===== src/rtl/bnn_net16_pkg.sv =====
// Shared constants for the 16x16 binary classifier: weights, segment codes, digit encoder.
// Weights are fixed tables here so the XNOR-popcount datapath folds to constants at synthesis.
package bnn_net16_pkg;

   localparam int IMG_W = 16;
   localparam int N_HID = 16;
   localparam int N_CLS = 10;

   typedef logic [IMG_W-1:0][IMG_W-1:0] img_t;

   localparam logic [N_HID-1:0][IMG_W-1:0] W1 = {N_HID{16'hFFFF}};

   // Class k weight is 16'hFFFF >> k; listed from class 9 down to class 0.
   localparam logic [N_CLS-1:0][N_HID-1:0] W2 = {
      16'h007F, 16'h00FF, 16'h01FF, 16'h03FF, 16'h07FF,
      16'h0FFF, 16'h1FFF, 16'h3FFF, 16'h7FFF, 16'hFFFF
   };

   localparam logic [9:0][6:0] SEG_LUT = {
      7'h6F, 7'h7F, 7'h07, 7'h7D, 7'h6D,
      7'h66, 7'h4F, 7'h5B, 7'h06, 7'h3F
   };

   localparam logic [6:0] SEG_DASH = 7'h40;

   function automatic logic [6:0] seg_of(input logic [3:0] d);
      logic [6:0] s;
      s = 7'h00;
      for (int i = 0; i < 10; i++) begin
         if (d == 4'(i)) s = SEG_LUT[i];
      end
      return s;
   endfunction

endpackage


===== src/rtl/bnn_xnor_pop.sv =====
// One binary neuron: count of bit positions where input and weight agree (0..16).
// Purely combinational; no latency, no flow control.
module bnn_xnor_pop (
   input  logic [15:0] i_a,
   input  logic [15:0] i_w,
   output logic [4:0]  o_cnt
);

   logic [15:0] w_x;
   logic [4:0]  w_cnt;

   assign w_x = ~(i_a ^ i_w);

   always_comb begin
      w_cnt = 5'd0;
      for (int i = 0; i < 16; i++) begin
         w_cnt = w_cnt + {4'd0, w_x[i]};
      end
   end

   assign o_cnt = w_cnt;

endmodule


===== src/rtl/bnn_net16_top.sv =====
// Two-layer XNOR-popcount classifier with argmax, driving four 7-segment digit codes.
// Latency 2 clock edges image-to-digits, one image per clock, no backpressure.
module bnn_net16_top
   import bnn_net16_pkg::*;
#(
   parameter int THRESH1 = 8
) (
   input  logic                        clk_i,
   input  logic                        rst_ni,
   input  logic [IMG_W-1:0][IMG_W-1:0] layer_i,
   output logic [3:0][6:0]             layer_o
);

   localparam logic [4:0] TH1 = 5'(THRESH1);

   img_t            r_img;
   logic [1:0]      r_vld;
   logic [2:0][6:0] r_seg;

   logic [N_HID-1:0][4:0] w_p1;
   logic [N_HID-1:0]      w_hid;
   logic [N_CLS-1:0][4:0] w_score;
   logic [3:0]            w_cls;
   logic [4:0]            w_best;
   logic [3:0]            w_units;
   logic [3:0]            w_tens;

   genvar g;
   generate
      for (g = 0; g < N_HID; g++) begin : g_l1
         bnn_xnor_pop u_pop (
            .i_a   (r_img[g]),
            .i_w   (W1[g]),
            .o_cnt (w_p1[g])
         );
         assign w_hid[g] = (w_p1[g] >= TH1);
      end
      for (g = 0; g < N_CLS; g++) begin : g_l2
         bnn_xnor_pop u_pop (
            .i_a   (w_hid),
            .i_w   (W2[g]),
            .o_cnt (w_score[g])
         );
      end
   endgenerate

   // Strict compare while scanning upward keeps the lowest class on ties.
   always_comb begin
      w_cls  = 4'd0;
      w_best = w_score[0];
      for (int k = 1; k < N_CLS; k++) begin
         if (w_score[k] > w_best) begin
            w_cls  = 4'(k);
            w_best = w_score[k];
         end
      end
   end

   assign w_units = (w_best >= 5'd10) ? 4'(w_best - 5'd10) : w_best[3:0];
   assign w_tens  = (w_best >= 5'd10) ? 4'd1 : 4'd0;

   always_ff @(posedge clk_i or negedge rst_ni) begin
      if (!rst_ni) begin
         r_img <= '0;
         r_vld <= 2'b00;
         r_seg <= '0;
      end else begin
         r_img <= layer_i;
         r_vld <= {r_vld[0], 1'b1};
         r_seg <= {seg_of(w_tens), seg_of(w_units), seg_of(w_cls)};
      end
   end

   assign layer_o = {(r_vld[1] ? SEG_DASH : 7'h00), r_seg};

endmodule


===== config.mk =====
export PLATFORM = ihp-sg13g2
export DESIGN_NAME = bnn_net16_top
export DESIGN_NICKNAME = d
export VERILOG_FILES = /design/src/rtl/bnn_net16_pkg.sv /design/src/rtl/bnn_xnor_pop.sv /design/src/rtl/bnn_net16_top.sv
export SDC_FILE = /design/constraint.sdc
export NUM_CORES = 1
export LEC_CHECK = 0
export ABC_AREA = 1
export BUFFER_PORTS_ARGS = -buffer_cell sg13g2_buf_1
export CELL_PAD_IN_SITES_DETAIL_PLACEMENT = 1
export CELL_PAD_IN_SITES_GLOBAL_PLACEMENT = 1
export CORE_UTILIZATION = 45
export CTS_CLUSTER_DIAMETER = 40
export DETAILED_ROUTE_END_ITERATION = 7
export GPL_ROUTABILITY_DRIVEN = 0
export PLACE_DENSITY_LB_ADDON = 0.1
export SLEW_MARGIN = 15
export SYNTH_ARGS = -nofsm -noshare
export SYNTH_HDL_FRONTEND = slang
export SYNTH_SLANG_ARGS = --single-unit

===== constraint.sdc =====
create_clock -name clk_i -period 9.2 [get_ports clk_i]
set_input_delay 1.84 -clock clk_i [delete_from_list [all_inputs] [get_ports clk_i]]
set_output_delay 1.84 -clock clk_i [all_outputs]
set_load 0.005 [all_outputs]

==> metrics.txt, run 1 <==
dominant cell type by area after synthesis=dfrbpq_1; Avg Synthesized Cell Area=15.0 um^2; initial DRC count=441; CTS tree=built; non-filler cells, final=2437; synth top area cells=dfrbpq_1 (46%), xnor2_1 (8.6%), nand2_1 (6.9%); pin count of the biggest net entering global routing=9; clock sink count=about 270; die width=between 200 and 300 um; hpwl dp=45200 um; XOR/XNOR share of the synthesized area=approximately 14%; Routed Wire Length=57300 um; Final Worst Setup Slack=0.651 ns; path type of the worst min-delay path=reg2reg; synth unique cells=35; Post-Route Utilization=55.5%; Nets=2653; Root Buffer Master=buf_8; Max-cap violations=0; # hold bufs at CTS=0; fraction of layout cells with a size suffix above 1=12.4%; r2r setup slk=0.65 ns; vias in the first global route=13857; Placed Cells incl. Taps=between 2000 and 2500; grt total ovfl=0; maximum buffer depth of the clock tree=3; Top FF cell, synth=dfrbpq_1; status=finished, final reports clean; CP Class=reg2reg; largest family of logic cells by synthesized area=simple AND/OR/NAND/NOR gates; First-pass DRT Iterations=4; Critical Path Max Stage Delay=roughly 0.19 ns; die area=84100 um^2; All-Layer GR Usage=under 10%; post-synthesis simple-gate area fraction=26.3%; Worst Setup End Kind=flip-flop; Syn. warnings=1; critical path startpoint category=flip-flop; Max Clock Skew=0.00997 ns; Die H=around 290 um; first-pass GRT wire length=90100 um; endpoints failing hold=0; Initial Util=45.4%; most used cell, CP=nand2_2; post-route ant nets=0; total CTS buffers=64; # diodes=0; Via density=5.32; Clk Latency, worst-skew pair=0.34 ns; setup violators final=0; slowest stage cell, crit path=a21oi_2; I/O pin total=286; worst endpoint data arrival time=between 8 and 9 ns; routed via count=12954; relative slew slack=86.2%; final setup TNS=0 ns; commonest non-fill, non-tap cells in the layout=buf_1 (404), dfrbpq_1 (273), nand2_1 (268); Synth top area share=45.7%; Tap Count=0; Clock transition at path regs=0.03 ns; Seq/Total Area, Yosys=between 40 and 50%; Slew Viols, Final=0; CTS H-tree depth=3; IO Port Bufs=278; fillers=4421; cell count after synthesis=1946; Compound-Gate Fraction of Synth Area=between 8 and 9%; Data required, critical path=9.42 ns; Final min period=8.55 ns; Routed wire per std cell=23.5 um; Worst-Margin Slew=0.347 ns; max-fanout violation count=0; Core ar.=64400 um^2; pre-CTS setup slack=0.0237 ns; synthesis-to-finish area growth=22.2%; synthesized cell area=29300 um^2; DRC Markers=0; Yosys reg bits=273; commonest non-fill, non-tap cell in the layout=buf_1; mux contribution to synthesized area=0.0620%; Crit Path Max Fanout=7; initial antenna violation count=0; fmax=117 MHz; Site Rows=67; period utilisation layout=between 90 and 100%
==> area by class of cell <==
class	instances	area [um^2]	area share (%)
clock buffer	89	3620	10.1
timing repair buffer	417	3090	8.64
multi-input combinational	1411	14200	39.8
clock inverter	19	156	0.436
tie	8	58.1	0.162
inverter	220	1240	3.45
sequential	273	13400	37.4
==> timing repair <==
action	4_1_cts	5_1_grt
gates resized for setup	1	25
endpoints found under the setup margin	1	15
pin swaps	0	60
hold endpoints to repair	0	0
setup buffers	0	86
==> synthesized netlist by cell type (10+ instances only) <==
| cell type | n |
|---|---|
| inv_1 | 210 |
| nor2b_1 | 78 |
| nor2_2 | 20 |
| a21o_1 | 30 |
| a21oi_1 | 142 |
| dfrbpq_1 | 273 |
| nand4_1 | 11 |
| and2_1 | 39 |
| nor2_1 | 120 |
| nand2b_1 | 38 |
| o21ai_1 | 55 |
| nand2_1 | 278 |
| buf_4 | 10 |
| buf_1 | 15 |
| nand3_1 | 132 |
| xnor2_1 | 174 |
| a21oi_2 | 14 |
| or2_1 | 24 |
| xor2_1 | 101 |
| nand3b_1 | 14 |
| nand2_2 | 109 |
==> critical path: cells and delay by family, from the launching register on <==
kind	cells	cell delay, ns
compound gates	5	0.62
simple gates	67	5.34
xor+xnor	8	1.22
buf+inv	11	1.07
flops	1	0.17
==> sequential cells by signal, indices dropped and copies added, names as in the netlist <==
name / count
r_vld: 2
r_img: 256
layer_o: 15
==> logic make-up (layout without fill, tap and decap cells) <==
group | after synthesis | after routing
xor gates and xnor gates | 275 | 275
buffers and inverters | 260 | 745
other | 2 | 8
muxes | 1 | 1
DFF | 273 | 273
AOI/OAI and AO/OA | 249 | 249
and+or+nand+nor | 886 | 886
==> path summary, 6_finish.rpt <==
kind / from / endpoint / cells after the start
min in group asynchronous: rst_ni / r_img[244] / 1
setup reg to reg: r_img[240] / layer_o[7] / 91
max in group asynchronous: rst_ni / r_img[152] / 7
setup / recovery: r_img[240] / layer_o[7] / 91
hold reg to reg: r_vld[0] / r_vld[1] / 0
hold / removal: r_vld[0] / r_vld[1] / 0
==> layer usage <==
| metal | up-vias | wire length, um | global-route usage, % |
|---|---|---|---|
| Metal3 | 84 | 23600 | 13.6 |
| Metal2 | 5574 | 33100 | 22.6 |
| Metal4 | 0 | 520 | 0.00509 |
| Metal5 | - | 0 | 0 |
| Metal1 | 7296 | - | - |
==> stage by stage <==
| step | hold slack [ns] | cell area, um^2 |
|---|---|---|
| 3_3_place_gp | 0.210 | 31200 |
| 3_5_place_dp | 0.210 | 31200 |
| 2_1_floorplan | 0.208 | 29300 |
| 5_1_grt | 0.225 | 35800 |
| 4_1_cts | 0.217 | 35000 |
| 6_report | 0.214 | 35800 |
Power of run 1 is not shown: default switching activity piles up to over one toggle a cycle in this logic, so the estimate is an artifact.
==> run 2: changes to the inputs <==
--- a/config.mk
+++ b/config.mk
@@ -9,7 +9,7 @@
 export BUFFER_PORTS_ARGS = -buffer_cell sg13g2_buf_1
 export CELL_PAD_IN_SITES_DETAIL_PLACEMENT = 1
 export CELL_PAD_IN_SITES_GLOBAL_PLACEMENT = 1
-export CORE_UTILIZATION = 45
+export CORE_UTILIZATION = 30
 export CTS_CLUSTER_DIAMETER = 40
 export DETAILED_ROUTE_END_ITERATION = 7
 export GPL_ROUTABILITY_DRIVEN = 0
@@ -17,4 +17,5 @@
 export SLEW_MARGIN = 15
 export SYNTH_ARGS = -nofsm -noshare
 export SYNTH_HDL_FRONTEND = slang
+export SYNTH_HIERARCHICAL = 1
 export SYNTH_SLANG_ARGS = --single-unit
==> constraint.sdc (replaced) <==
create_clock -name clk_i -period 9.9 [get_ports clk_i]
set_input_delay 1.98 -clock clk_i [delete_from_list [all_inputs] [get_ports clk_i]]
set_output_delay 1.98 -clock clk_i [all_outputs]
set_load 0.005 [all_outputs]
==> run 2 against run 1 <==
Non-clock buffer count up 59. Critical path depth is 17 higher. Count of clock-buffer cells in the layout fell by 10. Synthesized cell count rose by 81%. Critical path type unchanged. Worst hold slack gained 0.0023 ns. Fmax down 13%. Via count up 67%. Routed wire length increased by 51%. Cell count increased by 86%. Design area up 58%. Setup slack lost 0.62 ns.
==> metrics.txt, run 2 <==
status=finished, final reports clean; synthesis-to-finish area growth=23.1%; Avg Synthesized Cell Area=13.1 um^2; Via density=about 4.8; DR WL Metal3=38400 um; IO Port Bufs=278; Critical Path Max Stage Delay=0.26 ns; Worst Setup End Kind=flip-flop; first-pass GRT wire length=roughly 140000 um; Data required, critical path=10.07 ns; I/O pin total=286; Nets=4763; clock sink count=273; fraction of layout cells with a size suffix above 1=between 10% and 20%; DRC Markers=0; post-route ant nets=0; All-Layer GR Usage=under 10%; pin count of the biggest net entering global routing=9; hpwl dp=72600 um; Routed Wire Length=roughly 86000 um; routed via count=around 22000; Root Buffer Master=buf_16; R2R cell count=108; fin area=roughly 56000 um^2; Worst-Margin Slew=0.450 ns; commonest non-fill, non-tap cell in the layout=xnor2_1; worst reg2reg startpoint=r_img[41]; Crit Path Max Fanout=7; max-fanout violation count=0; First-pass DRT Iterations=5; Initial Util=a little under a third; Site Rows=103; Clock transition at path regs=0.02 ns; Syn. warnings=29; DP Area=51700 um^2; worst endpoint data arrival time=10.04 ns; Worst Setup SP=r_img[41]; fmax=101 MHz; period utilisation layout=99.7%; max reg flops=256; die area=182000 um^2; # hold bufs at CTS=0; capture point of the worst path=layer_o[8]; Max-cap violations=0; slowest stage cell, crit path=a22oi_1; most used cell, CP=nand2_2; Metal4 wire length=approximately 500 um; Max Clock Skew=0.0133 ns; initial antenna violation count=0; critical path startpoint category=flip-flop; CP Class=reg2reg; Metal2 WL=between 40000 and 50000 um; setup violators final=0; register with the most flip-flops=r_img; relative slew slack=82.0%; cell count after synthesis=3514; grt total ovfl=0; CTS H-tree depth=3; endpoints failing hold=0; Final min period=slightly below 10 ns; # diodes=0; synthesized cell area=45900 um^2; Core ar.=152000 um^2; maximum buffer depth of the clock tree=3; Slew Viols, Final=0; Tap Count=0; Routed wire per std cell=~19 um; hold path cells=0; Die H=426 um; Clk Latency, worst-skew pair=0.30 ns; total CTS buffers=61; unrepaired setup endpoints after global routing=yes; CTS tree=built; r2r setup slk=about 0.033 ns; initial DRC count=580; die width=around 430 um; vias in the first global route=between 20000 and 25000; Worst R2R End=layer_o[8]; path type of the worst min-delay path=reg2reg; commonest non-fill, non-tap cells in the layout=xnor2_1 (619), inv_1 (479), nand2_1 (474)
[run 2: cell count changes in the layout (fill, tap and decap cells not counted), sizes merged, moves of 49 or more]
cell / before / now
xnor2: 174 / 619
tiehi: 1 / 424
a21oi: 156 / 254
nor2b: 83 / 156
nand2: 387 / 759
buf: 506 / 555
inv: 239 / 505
xor2: 101 / 169
nand3: 132 / 384
[run 2: worst min-delay path by stage]
stage	from	end
after floorplan	layer_o[16]	r_vld[1]
after CTS	layer_o[16]	r_vld[1]
after global routing	layer_o[16]	r_vld[1]
after detailed placement	layer_o[16]	r_vld[1]
final	layer_o[16]	r_vld[1]
after global placement	layer_o[16]	r_vld[1]
[run 2: area by class of cell]
type,instances,area [um^2]
Sequential cell,273,13400
Multi-Input combinational cell,2736,29900
Timing Repair Buffer,476,3580
Clock buffer,79,3320
Inverter,481,2650
Fill cell,11425,95600
Tie cell,476,3450
Clock inverter,24,183
[run 2: worst max-delay path: cells and delay by family, from the launching register on]
family	cells	cell delay [ns]
flip-flops	1	0.17
buffers and inverters	16	1.61
XOR/XNOR	9	1.20
AO/OA/AOI/OAI	10	1.25
AND/OR/NAND/NOR	73	5.49
[run 2: timing repair]
action                                  4_1_cts  5_1_grt
setup buffers                                25       94
endpoints found under the setup margin       13       15
pin swaps                                    18      113
gates resized for setup                       7       92
[run 2: per-stage QoR]
stage | TNS, ns | hold slack [ns] | setup slack (ns) | utilization (%) | std cells
6_report | 0 | 0.216 | 0.0326 | 37.1 | 4545
5_1_grt | -12.60 | 0.232 | -0.962 | 37.1 | 4545
4_1_cts | 0 | 0.218 | 0.00882 | 36.4 | 4451
3_5_place_dp | -2.87 | 0.211 | -0.357 | 34.0 | 4323
3_3_place_gp | -0.753 | 0.208 | -0.134 | 34.0 | 4323
2_1_floorplan | 0 | 0.208 | 1.04 | - | 3988
[run 2: metal layers]
| metal | vias to the layer above | global-route usage (%) | share of wire (%) |
|---|---|---|---|
| Metal5 | - | 0 | 0 |
| Metal4 | 0 | 0 | 0.58 |
| Metal3 | 50 | 10.4 | 45 |
| Metal2 | 8917 | 14.5 | 55 |
| Metal1 | 12685 | - | - |
Power of run 2 is left out for the same reason.
==> run 3: changes to the inputs <==
==> constraint.sdc (replaced) <==
create_clock -name clk_i -period 12.65 [get_ports clk_i]
set_input_delay 2.53 -clock clk_i [delete_from_list [all_inputs] [get_ports clk_i]]
set_output_delay 2.53 -clock clk_i [all_outputs]
set_load 0.005 [all_outputs]
==> run 3 against run 2 <==
Cell count down 2.7%. Via count down 2.6%. First-iteration DRC count down 6.0%. Sequential share of layout area up 0.50 points. Non-clock buffer count down 127. Sequential cell count unchanged. Die area unchanged. Critical path type unchanged. Largest cell class unchanged.
==> metrics.txt, run 3 (synthesized netlist as in run 2, its figures left out) <==
Initial Util=30.2%; worst endpoint data arrival time=11.28 ns; setup violators final=0; commonest non-fill, non-tap cells in the layout=xnor2_1 (619), nand2_1 (506), inv_1 (485); Max Clock Skew=approximately 0.0091 ns; fraction of layout cells with a size suffix above 1=13.8%; Worst-Margin Slew=0.472 ns; clock sink count=273; die width=426 um; Routed Wire Length=approximately 85000 um; fillers=11436; die area=between 150000 and 200000 um^2; endpoints failing hold=0; Root Buffer Master=buf_16; grt total ovfl=0; critical path's top delay family=simple AND/OR/NAND/NOR gates; Critical Path Max Stage Delay=0.37 ns; # diodes=0; Data required, critical path=12.82 ns; fmax=between 90 and 100 MHz; Nets=~4600; CTS H-tree depth=3; maximum buffer depth of the clock tree=3; Final Worst Setup Slack=1.54 ns; pre-CTS setup slack=around 1.1 ns; path type of the worst min-delay path=reg2reg; CP Class=reg2reg; Crit Path Max Fanout=8; max reg flops=256; Final min period=approximately 11 ns; DRC Markers=0; multi-input combinational cell area=29600 um^2; register with the most flip-flops=r_img; Placed Cells incl. Taps=4309; Die H=426 um; initial antenna violation count=0; Slew Viols, Final=0; First-pass DRT Iterations=4; post-route ant nets=0; hpwl dp=73100 um; FF/Latch Area=13400 um^2; Clk Latency, worst-skew pair=0.30 ns; pin count of the biggest net entering global routing=9; unrepaired setup endpoints after global routing=no; first-pass GRT wire length=137000 um; Tap Count=0; CP Buf/Inv Count=12; relative slew slack=81.2%; most used cell, CP=nand2_2; Worst Setup End Kind=flip-flop; I/O pin total=286; non-filler cells, final=4424; Max-cap violations=0; Via density=between 4 and 5; vias in the first global route=23343; synthesis-to-finish area growth=20.6%; routed via count=around 21000; # hold bufs at CTS=0; Core ar.=approximately 150000 um^2; total CTS buffers=between 60 and 70; critical path startpoint category=flip-flop; period utilisation layout=87.8%; initial DRC count=545; final setup TNS=0 ns; CTS tree=built; All-Layer GR Usage=6.11%; max-fanout violation count=0; status=finished, final reports clean; slowest stage cell, crit path=buf_1; commonest non-fill, non-tap cell in the layout=xnor2_1; IO Port Bufs=278; Clock transition at path regs=roughly 0.020 ns; Routed wire per std cell=19.2 um; Site Rows=103
run 3: routing by layer:
metal	vias up	routed length, um	track usage (%)
Metal4	2	248	0
Metal2	8613	46500	14.4
Metal5	-	35	0
Metal1	12446	-	-
Metal3	37	38300	10.4
run 3: through the flow:
step	util, %	cell area, um^2	hold WS [ns]
final	36.4	55300	0.225
after global routing	36.4	55300	0.227
after CTS	36.3	55300	0.222
after detailed placement	33.9	51600	0.215
after global placement	33.9	51600	0.210
after floorplan	-	49300	0.208
run 3: worst paths after layout:
path / from / endpoint / slack, ns / depth (start not counted)
min reg2reg: layer_o[16] / r_vld[1] / 0.22 / 0
max reg2reg: r_img[227] / layer_o[10] / 1.54 / 101
min: layer_o[16] / r_vld[1] / 0.22 / 0
max in group asynchronous: rst_ni / r_img[101] / 8.48 / 8
min in group asynchronous: rst_ni / r_img[146] / 2.56 / 1
max: r_img[227] / layer_o[10] / 1.54 / 101
run 3: repair_timing:
item / 4_1_cts / 5_1_grt
setup buffers: 0 / 6
endpoints found under the setup margin: 0 / 13
resized for setup: 0 / 3
run 3: area by class of cell:
cell class	instances	share of cell area (%)
multi-input combinational	2736	53.6
sequential	273	24.2
tie	476	6.25
clock buffer	77	6.16
inverter	481	4.76
timing repair buffer	349	4.60
clock inverter	32	0.453
Power of run 3 is left out for the same reason.
